File: config.mk
export PLATFORM = asap7
export DESIGN_NAME = unit1_issue_fifo
export DESIGN_NICKNAME = d
export VERILOG_FILES = /design/src/rtl/unit1_issue_fifo_pkg.sv /design/src/rtl/unit1_iq_entry.sv /design/src/rtl/unit1_issue_fifo.sv
export SDC_FILE = /design/constraint.sdc
export NUM_CORES = 2
export LEC_CHECK = 0
export BUFFER_PORTS_ARGS = -buffer_cell BUFx2_ASAP7_75t_R
export CORE_ASPECT_RATIO = 1.1
export CORE_UTILIZATION = 62
export CORNER = BC
export DETAILED_ROUTE_END_ITERATION = 16
export GPL_TIMING_DRIVEN = 0
export PLACE_DENSITY = 0.83
export SYNTH_ARGS = -nofsm -noshare
export SYNTH_HDL_FRONTEND = slang
export SYNTH_HIERARCHICAL = 1
export SYNTH_MINIMUM_KEEP_SIZE = 0
export SYNTH_SLANG_ARGS = --single-unit
File: constraint.sdc
# times in ps, capacitances in fF
create_clock -name clk -period 360 [get_ports clk]
set_input_delay 36 -clock clk [delete_from_list [all_inputs] [get_ports clk]]
set_output_delay 36 -clock clk [all_outputs]
set_load 2 [all_outputs]
File: src/rtl/unit1_issue_fifo_pkg.sv
// Shared core definitions: opcode constants, instruction/operand field layouts
// and the result-bus wakeup helper used by the issue queue entries.
package unit1_issue_fifo_pkg;

  localparam int PC_W    = 14;
  localparam int OPE_W   = 6;
  localparam int DD_W    = 6;
  localparam int IMM_W   = 16;
  localparam int OPR_W   = 5;
  localparam int CTRL_W  = 4;
  localparam int VAL_W   = 32;
  localparam int TAG_W   = 6;
  localparam int COUNT_W = 4;

  localparam logic [OPE_W-1:0] OPE_NOP = 6'b000000;
  localparam logic [OPE_W-1:0] OPE_ADD = 6'b001100;

  typedef struct packed {
    logic [PC_W-1:0]   pc;
    logic [OPE_W-1:0]  ope;
    logic [DD_W-1:0]   dd;
    logic [IMM_W-1:0]  imm;
    logic [OPR_W-1:0]  opr;
    logic [CTRL_W-1:0] ctrl;
  } instr_t;

  typedef struct packed {
    logic              rdy;
    logic [TAG_W-1:0]  tag;
    logic [VAL_W-1:0]  val;
  } opnd_t;

  // A waiting operand captures the first matching result bus; wb0 has priority.
  function automatic opnd_t wake_opnd(
    input opnd_t             cur,
    input logic [TAG_W-1:0]  wb0_addr,
    input logic [VAL_W-1:0]  wb0_val,
    input logic [TAG_W-1:0]  wb1_addr,
    input logic [VAL_W-1:0]  wb1_val
  );
    opnd_t res;
    res = cur;
    if (cur.rdy) begin
      res = cur;
    end else if ((wb0_addr != {TAG_W{1'b0}}) && (wb0_addr == cur.tag)) begin
      res.rdy = 1'b1;
      res.val = wb0_val;
    end else if ((wb1_addr != {TAG_W{1'b0}}) && (wb1_addr == cur.tag)) begin
      res.rdy = 1'b1;
      res.val = wb1_val;
    end else begin
      res = cur;
    end
    return res;
  endfunction

endpackage

File: src/rtl/unit1_iq_entry.sv
// One issue-queue slot: instruction fields plus two operands that wake up
// from the result buses while waiting, including on the enqueue edge.
module unit1_iq_entry
  import unit1_issue_fifo_pkg::*;
(
  input  logic             clk,
  input  logic             rst,
  input  logic             clr,
  input  logic             load,
  input  logic             pop,
  input  instr_t           enq_instr,
  input  opnd_t            enq_ds,
  input  opnd_t            enq_dt,
  input  logic [TAG_W-1:0] wb0_addr,
  input  logic [VAL_W-1:0] wb0_val,
  input  logic [TAG_W-1:0] wb1_addr,
  input  logic [VAL_W-1:0] wb1_val,
  output logic             valid,
  output instr_t           instr,
  output logic             ds_rdy,
  output logic [VAL_W-1:0] ds_val,
  output logic             dt_rdy,
  output logic [VAL_W-1:0] dt_val
);

  logic   valid_r;
  instr_t instr_r;
  opnd_t  ds_r;
  opnd_t  dt_r;

  // Slot state: clear, fill, release or wake waiting operands.
  always_ff @(posedge clk) begin
    if (rst || clr) begin
      valid_r <= 1'b0;
      instr_r <= '0;
      ds_r    <= '0;
      dt_r    <= '0;
    end else if (load) begin
      valid_r <= 1'b1;
      instr_r <= enq_instr;
      ds_r    <= wake_opnd(enq_ds, wb0_addr, wb0_val, wb1_addr, wb1_val);
      dt_r    <= wake_opnd(enq_dt, wb0_addr, wb0_val, wb1_addr, wb1_val);
    end else if (pop) begin
      valid_r <= 1'b0;
    end else if (valid_r) begin
      ds_r    <= wake_opnd(ds_r, wb0_addr, wb0_val, wb1_addr, wb1_val);
      dt_r    <= wake_opnd(dt_r, wb0_addr, wb0_val, wb1_addr, wb1_val);
    end else begin
      valid_r <= valid_r;
    end
  end

  assign valid  = valid_r;
  assign instr  = instr_r;
  assign ds_rdy = ds_r.rdy;
  assign ds_val = ds_r.val;
  assign dt_rdy = dt_r.rdy;
  assign dt_val = dt_r.val;

endmodule

File: src/rtl/unit1_issue_fifo.sv
// In-order issue queue between decode and execute: circular buffer of
// unit1_iq_entry slots, head-only issue into a registered issue slot.
module unit1_issue_fifo
  import unit1_issue_fifo_pkg::*;
#(
  parameter int DEPTH = 4
) (
  input  logic               clk,
  input  logic               rst,
  input  logic               enq_valid,
  output logic               enq_ready,
  input  logic [PC_W-1:0]    enq_pc,
  input  logic [OPE_W-1:0]   enq_ope,
  input  logic [DD_W-1:0]    enq_dd,
  input  logic [IMM_W-1:0]   enq_imm,
  input  logic [OPR_W-1:0]   enq_opr,
  input  logic [CTRL_W-1:0]  enq_ctrl,
  input  logic               enq_ds_rdy,
  input  logic               enq_dt_rdy,
  input  logic [VAL_W-1:0]   enq_ds_val,
  input  logic [VAL_W-1:0]   enq_dt_val,
  input  logic [TAG_W-1:0]   enq_ds_tag,
  input  logic [TAG_W-1:0]   enq_dt_tag,
  input  logic [TAG_W-1:0]   wb0_addr,
  input  logic [VAL_W-1:0]   wb0_val,
  input  logic [TAG_W-1:0]   wb1_addr,
  input  logic [VAL_W-1:0]   wb1_val,
  input  logic [6:0]         busy,
  input  logic               flush,
  output logic [PC_W-1:0]    pc,
  output logic [OPE_W-1:0]   ope,
  output logic [VAL_W-1:0]   ds_val,
  output logic [VAL_W-1:0]   dt_val,
  output logic [DD_W-1:0]    dd,
  output logic [IMM_W-1:0]   imm,
  output logic [OPR_W-1:0]   opr,
  output logic [CTRL_W-1:0]  ctrl,
  output logic [COUNT_W-1:0] count
);

  localparam int PTR_W = (DEPTH > 1) ? $clog2(DEPTH) : 1;

  logic [PTR_W-1:0]   head_r;
  logic [PTR_W-1:0]   tail_r;
  logic [COUNT_W-1:0] count_r;
  logic               enq_ready_r;
  instr_t             out_instr_r;
  logic [VAL_W-1:0]   out_ds_val_r;
  logic [VAL_W-1:0]   out_dt_val_r;

  logic               valid_s  [DEPTH];
  instr_t             instr_s  [DEPTH];
  logic               ds_rdy_s [DEPTH];
  logic [VAL_W-1:0]   ds_val_s [DEPTH];
  logic               dt_rdy_s [DEPTH];
  logic [VAL_W-1:0]   dt_val_s [DEPTH];

  instr_t             enq_instr_s;
  opnd_t              enq_ds_s;
  opnd_t              enq_dt_s;
  logic               do_enq_s;
  logic               do_issue_s;
  logic [COUNT_W-1:0] count_next_s;

  // Enqueue/issue decisions use only stored ready flags, so a wakeup never bypasses into issue.
  always_comb begin
    enq_instr_s  = '{pc: enq_pc, ope: enq_ope, dd: enq_dd, imm: enq_imm, opr: enq_opr, ctrl: enq_ctrl};
    enq_ds_s     = '{rdy: enq_ds_rdy, tag: enq_ds_tag, val: enq_ds_val};
    enq_dt_s     = '{rdy: enq_dt_rdy, tag: enq_dt_tag, val: enq_dt_val};
    do_enq_s     = enq_valid && enq_ready_r && !flush;
    do_issue_s   = valid_s[head_r] && ds_rdy_s[head_r] && dt_rdy_s[head_r] &&
                   (busy == 7'b0000000) && !flush;
    count_next_s = count_r;
    case ({do_enq_s, do_issue_s})
      2'b10:   count_next_s = count_r + 4'd1;
      2'b01:   count_next_s = count_r - 4'd1;
      default: count_next_s = count_r;
    endcase
  end

  for (genvar i = 0; i < DEPTH; i++) begin : g_entry
    unit1_iq_entry u_entry (
      .clk       (clk),
      .rst       (rst),
      .clr       (flush),
      .load      (do_enq_s && (tail_r == PTR_W'(i))),
      .pop       (do_issue_s && (head_r == PTR_W'(i))),
      .enq_instr (enq_instr_s),
      .enq_ds    (enq_ds_s),
      .enq_dt    (enq_dt_s),
      .wb0_addr  (wb0_addr),
      .wb0_val   (wb0_val),
      .wb1_addr  (wb1_addr),
      .wb1_val   (wb1_val),
      .valid     (valid_s[i]),
      .instr     (instr_s[i]),
      .ds_rdy    (ds_rdy_s[i]),
      .ds_val    (ds_val_s[i]),
      .dt_rdy    (dt_rdy_s[i]),
      .dt_val    (dt_val_s[i])
    );
  end

  // Pointers, occupancy, registered ready and the issue slot (bubble when nothing issues).
  always_ff @(posedge clk) begin
    if (rst) begin
      head_r       <= '0;
      tail_r       <= '0;
      count_r      <= 4'd0;
      enq_ready_r  <= 1'b0;
      out_instr_r  <= '0;
      out_ds_val_r <= 32'd0;
      out_dt_val_r <= 32'd0;
    end else if (flush) begin
      head_r       <= '0;
      tail_r       <= '0;
      count_r      <= 4'd0;
      enq_ready_r  <= 1'b1;
      out_instr_r  <= '0;
      out_ds_val_r <= 32'd0;
      out_dt_val_r <= 32'd0;
    end else begin
      if (do_enq_s) begin
        tail_r <= tail_r + PTR_W'(1);
      end
      count_r     <= count_next_s;
      enq_ready_r <= (count_next_s < COUNT_W'(DEPTH));
      if (do_issue_s) begin
        head_r       <= head_r + PTR_W'(1);
        out_instr_r  <= instr_s[head_r];
        out_ds_val_r <= ds_val_s[head_r];
        out_dt_val_r <= dt_val_s[head_r];
      end else begin
        out_instr_r  <= '0;
        out_ds_val_r <= 32'd0;
        out_dt_val_r <= 32'd0;
      end
    end
  end

  assign enq_ready = enq_ready_r;
  assign count     = count_r;
  assign pc        = out_instr_r.pc;
  assign ope       = out_instr_r.ope;
  assign dd        = out_instr_r.dd;
  assign imm       = out_instr_r.imm;
  assign opr       = out_instr_r.opr;
  assign ctrl      = out_instr_r.ctrl;
  assign ds_val    = out_ds_val_r;
  assign dt_val    = out_dt_val_r;

endmodule

File: asap7_excerpts/config.mk
# Excerpt of asap7/config.mk
# A value set with ?= is a default, which the design's own settings replace.
export DONT_USE_CELLS          = *x1p*_ASAP7* *xp*_ASAP7*
export DONT_USE_CELLS          += SDF* ICG*
export IO_PLACER_H             ?= M4
export IO_PLACER_V             ?= M5
export MIN_ROUTING_LAYER       ?= M2
export MIN_CLK_ROUTING_LAYER   ?= M4
export MAX_ROUTING_LAYER       ?= M7
File: asap7_excerpts/tech.lef
# Excerpt of asap7/lef/asap7_tech_1x_201209.lef
LAYER M2
  TYPE ROUTING ;
  DIRECTION HORIZONTAL ;
  WIDTH 0.018 ;
  PITCH 0.045 0.036 ;
END M2
LAYER M3
  TYPE ROUTING ;
  DIRECTION VERTICAL ;
  PITCH 0.036 ;
  WIDTH 0.018 ;
END M3
LAYER M4
  TYPE ROUTING ;
  DIRECTION HORIZONTAL ;
  PITCH 0.048 ;
  WIDTH 0.024 ;
END M4
LAYER M5
  TYPE ROUTING ;
  DIRECTION VERTICAL ;
  PITCH 0.048 ;
  WIDTH 0.024 ;
END M5
LAYER M6
  TYPE ROUTING ;
  DIRECTION HORIZONTAL ;
  PITCH 0.064 ;
  WIDTH 0.032 ;
END M6
LAYER M7
  TYPE ROUTING ;
  DIRECTION VERTICAL ;
  PITCH 0.064 ;
  WIDTH 0.032 ;
  TYPE ROUTING ;
  DIRECTION VERTICAL ;
END M7
# Excerpt of asap7/lef/asap7sc7p5t_28_R_1x_220121a.lef
SITE asap7sc7p5t
  CLASS CORE ;
  SIZE 0.054 BY 0.270 ;
END asap7sc7p5t
File: asap7_excerpts/setRC.tcl
# Excerpt of asap7/setRC.tcl
# Resistance in kohm and capacitance in fF, per um of wire. Final timing uses extracted values instead.
set_layer_rc -layer M2 -resistance 4.62311E-02 -capacitance 1.84542E-01
set_layer_rc -layer M3 -resistance 3.63251E-02 -capacitance 1.53955E-01
set_layer_rc -layer M4 -resistance 2.03083E-02 -capacitance 1.89434E-01
set_layer_rc -layer M5 -resistance 1.93005E-02 -capacitance 1.71593E-01
set_layer_rc -layer M6 -resistance 1.18619E-02 -capacitance 1.76146E-01
set_layer_rc -layer M7 -resistance 1.25311E-02 -capacitance 1.47030E-01
set_wire_rc -signal -resistance 3.23151E-02 -capacitance 1.73323E-01
set_wire_rc -clock -resistance 5.13971E-02 -capacitance 1.44549E-01
File: asap7_excerpts/cells.lib
/* Parts of the Liberty data used for synthesis and timing (excerpt, values as in the source). It
   holds, for a selection of cell families, the type with the most instances after synthesis. Some
   cells of the worst setup path after layout are included. Delay tables are given for some arcs of
   that path. The other tables are samples, cut to their first index points. All files have the
   units and conditions of the first. Everything else is left out. */
/* asap7/lib/NLDM/asap7sc7p5t_AO_RVT_FF_nldm_211120.lib.gz */
library (asap7sc7p5t_AO_RVT_FF_nldm_211120) {
  delay_model : table_lookup;
  capacitive_load_unit (1,ff);
  leakage_power_unit : "1pW";
  time_unit : "1ps";
  voltage_unit : "1V";
  nom_temperature : 0;
  nom_voltage : 0.77;
  operating_conditions (PVT_0P77V_0C) {
    process : 1;
    temperature : 0;
    voltage : 0.77;
  }
  cell (AO21x1_ASAP7_75t_R) {
    area : 0.08748;
    leakage_power () {
      value : 82.0151;
    }
    pin (Y) {
      direction : output;
      function : "(A1 * A2) + (B)";
    }
    pin (A1) {
      direction : input;
      capacitance : 0.620008;
      rise_capacitance : 0.620008;
      fall_capacitance : 0.611597;
    }
    pin (A2) {
      direction : input;
      capacitance : 0.634173;
      rise_capacitance : 0.634173;
      fall_capacitance : 0.634001;
    }
    pin (B) {
      direction : input;
      capacitance : 0.634463;
      rise_capacitance : 0.626818;
      fall_capacitance : 0.634463;
    }
  }
}
/* asap7/lib/NLDM/asap7sc7p5t_INVBUF_RVT_FF_nldm_220122.lib.gz */
library (asap7sc7p5t_INVBUF_RVT_FF_nldm_211120) {
  lu_table_template (delay_template_7x7_x1) {
    variable_1 : input_net_transition;
    variable_2 : total_output_net_capacitance;
  }
  cell (BUFx2_ASAP7_75t_R) {
    area : 0.0729;
    leakage_power () {
      value : 86.9786;
    }
    pin (Y) {
      direction : output;
      function : "A";
    }
    pin (A) {
      direction : input;
      capacitance : 0.577042;
      rise_capacitance : 0.577042;
      fall_capacitance : 0.576706;
    }
  }
  cell (BUFx6f_ASAP7_75t_R) {
    area : 0.1458;
    pin (Y) {
      direction : output;
      function : "A";
      timing () {
        related_pin : "A";
        timing_sense : positive_unate;
        timing_type : combinational;
        cell_fall (delay_template_7x7_x1) {
          index_1 ("5, 10, 20, 40, 80, 160, 320");
          index_2 ("2.88, 5.76, 11.52, 23.04, 46.08, 92.16, 184.32");
          values ( \
            "11.6621, 13.293, 16.0337, 20.8956, 30.1405, 48.369, 84.7359", \
            "13.3651, 14.9841, 17.745, 22.5971, 31.841, 50.0699, 86.4332", \
            "16.4406, 18.0847, 20.795, 25.6444, 34.9128, 53.1437, 89.5148", \
            "20.8547, 22.59, 25.426, 30.38, 39.6808, 57.9089, 94.2168", \
            "27.0463, 28.9333, 31.9833, 37.1106, 46.4456, 64.7215, 101.006", \
            "35.7222, 37.8226, 41.1084, 46.4533, 55.8543, 74.0139, 110.301", \
            "48.2373, 50.5824, 54.2681, 60.1279, 69.7688, 87.9994, 124.265" \
          );
        }
      }
    }
    pin (A) {
      direction : input;
      capacitance : 1.33316;
      rise_capacitance : 1.33316;
      fall_capacitance : 1.32962;
    }
  }
}
/* asap7/lib/NLDM/asap7sc7p5t_OA_RVT_FF_nldm_211120.lib.gz */
library (asap7sc7p5t_OA_RVT_FF_nldm_211120) {
  cell (OA21x2_ASAP7_75t_R) {
    area : 0.10206;
    leakage_power () {
      value : 118.393;
    }
    pin (Y) {
      direction : output;
      function : "(A1 * B) + (A2 * B)";
    }
    pin (A1) {
      direction : input;
      capacitance : 0.618357;
      rise_capacitance : 0.61012;
      fall_capacitance : 0.618357;
    }
    pin (A2) {
      direction : input;
      capacitance : 0.64849;
      rise_capacitance : 0.64849;
      fall_capacitance : 0.648421;
    }
    pin (B) {
      direction : input;
      capacitance : 0.636321;
      rise_capacitance : 0.636321;
      fall_capacitance : 0.629252;
    }
  }
}
/* asap7/lib/NLDM/asap7sc7p5t_SIMPLE_RVT_FF_nldm_211120.lib.gz */
library (asap7sc7p5t_SIMPLE_RVT_FF_nldm_250407) {
  lu_table_template (delay_template_7x7) {
    variable_1 : input_net_transition;
    variable_2 : total_output_net_capacitance;
  }
  cell (AND2x2_ASAP7_75t_R) {
    area : 0.08748;
    pin (Y) {
      direction : output;
      function : "(A * B)";
      timing () {
        related_pin : "B";
        timing_sense : positive_unate;
        timing_type : combinational;
        cell_fall (delay_template_7x7) {
          index_1 ("5, 10, 20, 40, 80, 160, 320");
          index_2 ("1.44, 2.88, 5.76, 11.52, 23.04, 46.08, 92.16");
          values ( \
            "13.9294, 16.1726, 19.993, 26.9498, 40.448, 67.2566, 120.767", \
            "15.5715, 17.8149, 21.6388, 28.6146, 42.1023, 68.8939, 122.448", \
            "18.7696, 20.9977, 24.8384, 31.8057, 45.2973, 72.1149, 125.675", \
            "23.5796, 25.9486, 29.8863, 36.932, 50.426, 77.243, 130.764", \
            "30.38, 32.9329, 37.0757, 44.2087, 57.7727, 84.57, 138.107", \
            "40.1348, 43.0062, 47.404, 54.7516, 68.3536, 95.1079, 148.678", \
            "54.5025, 57.6843, 62.6229, 70.5026, 84.3015, 110.899, 164.382" \
          );
        }
      }
    }
    pin (A) {
      direction : input;
      capacitance : 0.565527;
      rise_capacitance : 0.565527;
      fall_capacitance : 0.554236;
    }
    pin (B) {
      direction : input;
      capacitance : 0.577011;
      rise_capacitance : 0.576139;
      fall_capacitance : 0.577011;
    }
  }
}
/* asap7/lib/NLDM/asap7sc7p5t_SEQ_RVT_FF_nldm_220123.lib */
library (asap7sc7p5t_SEQ_RVT_FF_nldm_220123) {
  power_lut_template (passive_power_template_7x1) {
    variable_1 : input_transition_time;
  }
  cell (DFFHQNx1_ASAP7_75t_R) {
    area : 0.2916;
    leakage_power () {
      value : 150.698;
    }
    pin (QN) {
      direction : output;
      function : "IQN";
    }
    pin (CLK) {
      direction : input;
      capacitance : 0.52201;
      rise_capacitance : 0.517449;
      fall_capacitance : 0.52201;
      internal_power () {
        when : "(!D * !QN)";
        fall_power (passive_power_template_7x1) {
          index_1 ("5, 10");
          values ( \
            "0.729938, 0.724046" \
          );
        }
      }
    }
    pin (D) {
      direction : input;
      capacitance : 0.62135;
      rise_capacitance : 0.62135;
      fall_capacitance : 0.619256;
    }
    ff (IQN,IQNN) {
      clocked_on : "CLK";
      next_state : "!D";
    }
  }
}
## Use of the excerpt's cells after synthesis

Cells by type:

| library cell | count | total area (µm²) |
|---|---|---|
| AO21x1 | 1,018 | 89.055 |
| OA21x2 | 764 | 77.974 |
| BUFx2 | 743 | 54.165 |
| DFFHQNx1 | 644 | 187.790 |
| AND2x2 | 255 | 22.307 |
| BUFx6f | 26 | 3.791 |
| other types (26) | 2,812 | 255.573 |
| total | 6,262 | 690.655 |

## Slew, load and delay along the final worst setup path

With extracted wires. A load is pins plus wire; the timer also models wire resistance, so a delay can differ from the table's value at that load.

- Path kind: register to register
- Clock arrival at the launching flip-flop: 78.9 ps

Arcs:

| library cell | arc | edge in and out | input wire delay (ps) | slew at the input (ps) | fanout | load capacitance (fF) | cell delay (ps) | output arrival (ps) |
|---|---|---|---|---|---|---|---|---|
| DFFHQNx1 | CLK to QN | rise to fall | 0.0 | 14.7 | 1 | 1.47 | 38.7 | 117.6 |
| BUFx6f | A to Y | fall to fall | 0.1 | 17.5 | 7 | 10.53 | 18.4 | 136.1 |
| BUFx12f | A to Y | fall to fall | 0.6 | 14.4 | 10 | 14.07 | 16.2 | 152.9 |
| BUFx2 | A to Y | fall to fall | 3.7 | 16.3 | 10 | 8.90 | 26.0 | 182.6 |
| BUFx2 | A to Y | fall to fall | 2.1 | 27.6 | 10 | 13.06 | 33.5 | 218.2 |
| OR4x1 | A to Y | fall to fall | 2.2 | 38.9 | 3 | 3.12 | 38.4 | 258.8 |
| NOR2x1 | B to Y | fall to rise | 0.2 | 23.3 | 1 | 1.38 | 12.1 | 271.2 |
| NOR2x1 | B to Y | rise to fall | 0.1 | 16.4 | 5 | 4.20 | 17.5 | 288.8 |
| AND2x2 | B to Y | fall to fall | 0.2 | 27.2 | 1 | 1.29 | 20.2 | 309.3 |
| AOI21x1 | A2 to Y | fall to rise | 0.1 | 7.5 | 10 | 13.70 | 37.5 | 346.8 |
| BUFx3 | A to Y | rise to rise | 6.8 | 94.0 | 10 | 11.23 | 33.2 | 386.9 |
| AO21x1 | B to Y | rise to rise | 3.5 | 30.8 | 1 | 0.75 | 15.6 | 406.0 |
| OA211x2 | A2 to Y | rise to rise | 0.1 | 8.4 | 1 | 0.77 | 18.4 | 424.4 |

- Data arrival time: 424.5 ps
- Data required time: 425.5 ps
- Slack: 1.0 ps

==> results by group <==
Run status
  – Result of the run: finished, final reports clean

STA
  – Post-layout minimum cycle time: 359 ps
  – Measured slew at the worst slew-check pin: 99.8 ps
  – Number of max-slew violations in the final report: 0
  – Setup tns final: 0 ps
  – Final Hold Fails: 0
  – Worst max-slew margin expressed relative to the limit: 0.688
  – Worst Clk Skew: 10.9 ps
  – RSZ-0062 raised after global routing: yes
  – Count of final setup violators: 0
  – Final-layout worst hold slack: 2.52 ps
  – Maximum clock frequency: 2.79 GHz
  – Part of the cycle the worst path needs: 0.997

Clocking
  – Clock tree buffer depth: 3
  – CTS clk-pin slew, worst paths: 19 ps
  – Total clock buffers created by CTS: 36
  – Clock root buffer: BUFx8
  – Clock tree from TritonCTS: built
  – Total number of H-tree levels: 2
  – Clk sink count: 644
  – Clock latency on the worst-skew pair: 81 ps

Cells and area
  – Area added between synthesis and finish: 9.71%
  – Highest-count cells in the layout ignoring fill and taps: BUFx2 (1288), AO21x1 (1018), OA21x2 (764)
  – Count of nets after finishing: 7074
  – Most common library cell in the layout ignoring fill and taps: BUFx2
  – Layout cell share with drive strength beyond 1: 0.501
  – Diodes inserted: 0
  – Number of standard cells in the final layout excluding fillers: 7208
  – Post-route cell area: 758 sq um

Floorplan
  – Width of the die: 33.8 um
  – Height of the die: 37.0 um
  – Number of placement rows: 129
  – Die ar.: 1250 sq um
  – Core footprint: 1110 sq um
  – Boundary Pins: 336
  – Starting utilization of the core area: 0.625

Logic synthesis
  – Post-synthesis async set-or-reset flop share: 0
  – Number of instances in the synthesized netlist: 6262
  – Average cell area after synthesis: 0.110 sq um
  – Primary flip-flop cell chosen by synthesis mapping: DFFHQNx1
  – Distinct cell type count of the synthesized netlist: 32
  – YS warnings: 36
  – Seq cells post-synth: 644
  – Post-Syn Nets: 6479
  – Netlist area before placement: 691 sq um
  – Post-synthesis sequential area ratio: 0.272

Power and ir drop
  – Clock share of power: 0.363
  – Combinational cell fraction of total power: 0.173
  – Pwr dens: 7750 nW/um^2
  – Internal power: 0.00418 W
  – Proportion of power drawn by flip-flops and latches: 0.464
  – Switching power of the nets: 0.00169 W
  – Switching Share: 0.288
  – Static Leakage: 566 nW
  – Peak supply drop: 6.72 mV

Min path
  – Source of the worst hold timing path: enq_opr[3]
  – Cells on Worst Hold Path: 4
  – Hold path endpoint: g_entry[1].u_entry/instr[7]$_SDFFE_PP0P_
  – Class of the worst hold path: in -> reg

Placement
  – # placed instances: 6920
  – Total placed instance area: 724 sq um
  – Post-detailed-placement half-perimeter wirelength: 17100 um
  – Number of buffer cells added on primary ports: 335
  – Placer's final routability congestion estimate: 0.723

Route
  – Routed wire length: 23000 um
  – M3 wire length: 10500 um
  – Wire length per cell after detailed routing: 3.18 um
  – Drt initial violations: 1726
  – M4 routed wirelength: 4400 um
  – Total via count in the routed design: 62.0k
  – Vias per cell: 8.61
  – Number of nets with antenna violations after routing: 0
  – Number of optimization iterations in the first detailed-route pass: 6
  – Drt drc: 0
  – Total routed wire length on the M2 layer: 6560 um

Worst setup path
  – Path depth of the worst reg2reg path: 12
  – CP bufs+invs: 5
  – Largest delay contributor family on the critical path: buffers and inverters
  – CP Class: reg -> reg
  – Arrival time of the worst setup path: 425 ps
  – Launching element type of the critical path: flop
  – Cell with the biggest individual delay on the critical path: DFFHQNx1
  – Endpoint of the lowest-slack register-to-register path: g_entry[3].u_entry/dt_val[20]$_SDFFE_PP0P_
  – R2R Path Start: head_r[0]$_SDFFE_PP0P_
  – Max FO, Critical Path: 10
  – Kind of end point of the critical path: flop
  – Peak per-stage delay on the critical path: 39 ps
  – Internal reg-to-reg setup slack: 1 ps
  – Crit path cell chain: BUFx6f, BUFx12f, BUFx2, BUFx2, OR4x1, NOR2x1, NOR2x1, AND2x2, AOI21x1, BUFx3, AO21x1, OA211x2
  – Worst endpoint required time: 425 ps

Global routing
  – Maximum number of pins on one net before global-route repair: 27
  – First-pass GRT wire length: 32200 um
  – Total track usage: 0.211
  – Total congestion overflow after global routing: 0
  – Vias in the first global route: 53.7k

Run
  – Number of maximum-capacitance constraint violations: 0
cell usage after synthesis (2+ instances only):
library cell	instances	area (sq um)
BUFx3	28	2.45
AND4x1	34	3.47
BUFx2	743	54.2
NAND3x1	5	0.802
AO21x1	1018	89.1
AND2x2	255	22.3
BUFx4f	4	0.467
BUFx6f	26	3.79
AND3x1	518	45.3
INVx1	623	27.3
OA21x2	764	78.0
OR4x1	15	1.53
AOI21x1	13	1.52
NOR2x1	13	1.14
AO32x1	8	0.933
AND5x1	4	0.467
AO22x2	8	1.17
XOR2x2	96	15.4
XNOR2x2	100	16.0
OR3x1	2	0.175
DFFHQNx1	644	188
OA211x2	666	77.7
NAND2x1	538	47.1
OR2x2	129	11.3
repair_timing:
action	4_1_cts	5_1_grt
resized for setup	1	2
endpoints found under the hold margin	250	0
hold buffers	208	0
setup endpoints to repair	141	157
gates cloned	0	0
setup buffers	12	3
pin swaps	6	1
worst reg2reg max path: cells and delay by family, from the launching register on:
kind / cells / stage delay, ps
compound gates: 3 / 75
buf+inv: 5 / 141
flops: 1 / 39
simple gates: 4 / 91
metal layers:
layer / vias up / share of wire / track usage
M4: 994 / 0.19 / 0.103
M1: 22386 / - / -
M6: 24 / 0.0047 / 0
M3: 6954 / 0.46 / 0.422
M5: 93 / 0.057 / 0.0683
M7: - / 0.0027 / 0.00513
M2: 31584 / 0.29 / 0.437
through the flow:
step	power, W	utilization	setup slack [ps]
after global routing	0.00594	0.685	-0.582
final	0.00587	0.685	0.972
after CTS	0.00582	0.685	1.97
after floorplan	0.00343	-	61.7
after detailed placement	0.00376	0.655	-33.9
after global placement	0.00375	0.655	-32.9
how the worst max path moves through the flow:
stage                                      start                                          to  slack [ps]  depth (start not counted)
after floorplan           head_r[0]$_SDFFE_PP0P_  g_entry[1].u_entry/dt_val[30]$_SDFFE_PP0P_          62                         13
after global placement    head_r[0]$_SDFFE_PP0P_  g_entry[0].u_entry/ds_val[31]$_SDFFE_PP0P_         -33                         12
after detailed placement  head_r[0]$_SDFFE_PP0P_  g_entry[0].u_entry/ds_val[31]$_SDFFE_PP0P_         -34                         12
after CTS                 head_r[0]$_SDFFE_PP0P_  g_entry[0].u_entry/dt_val[23]$_SDFFE_PP0P_           2                         13
after global routing      head_r[0]$_SDFFE_PP0P_   g_entry[0].u_entry/dt_val[6]$_SDFFE_PP0P_        -0.6                         12
final                     head_r[0]$_SDFFE_PP0P_  g_entry[3].u_entry/dt_val[20]$_SDFFE_PP0P_           1                         12
state kept, by name, summed over array words and instances, names as in the netlist, 16 cells and up:
| name | flops |
|---|---|
| g_entry.u_entry/ds_val | 128 |
| g_entry.u_entry/dt_val | 128 |
| ds_val | 32 |
| g_entry.u_entry/dt_r | 24 |
| g_entry.u_entry/ds_r | 24 |
| dt_val | 32 |
| g_entry.u_entry/instr | 204 |
| imm | 16 |
cells by family (layout without fill, tap and decap cells):
| kind of cell | after synthesis | after routing | share of synthesized area |
|---|---|---|---|
| DFF | 644 | 644 | 0.272 |
| adders and majority gates | 1 | 1 | 0.000296 |
| xor gates and xnor gates | 196 | 196 | 0.0455 |
| AOI/OAI and AO/OA | 2480 | 2480 | 0.360 |
| buffers and inverters | 1425 | 2048 | 0.128 |
| and+or+nand+nor | 1516 | 1516 | 0.194 |
power groups by stage:
stage / registers, W / logic [W] / clock network, W
global route: 0.00272 / 0.00103 / 0.00219
detailed placement: 0.00282 / 0.000941 / 0
floorplan: 0.00282 / 0.000617 / 0
finish: 0.00272 / 0.00102 / 0.00213
global placement: 0.00282 / 0.000933 / 0
CTS: 0.00273 / 0.000984 / 0.00211
layout make-up:
| cell class | count | area (sq um) |
|---|---|---|
| plain buffers | 801 | 61.1 |
| clock buffers | 49 | 12.7 |
| clock inverters | 17 | 3.75 |
| fillers | 6067 | 348 |
| inverters | 623 | 27.3 |
| multi-input cells | 4193 | 414 |
| flip-flops and latches | 644 | 188 |
| well taps | 323 | 9.42 |
| repair buffers | 558 | 41.2 |
Power figures use the tool's default switching activity.
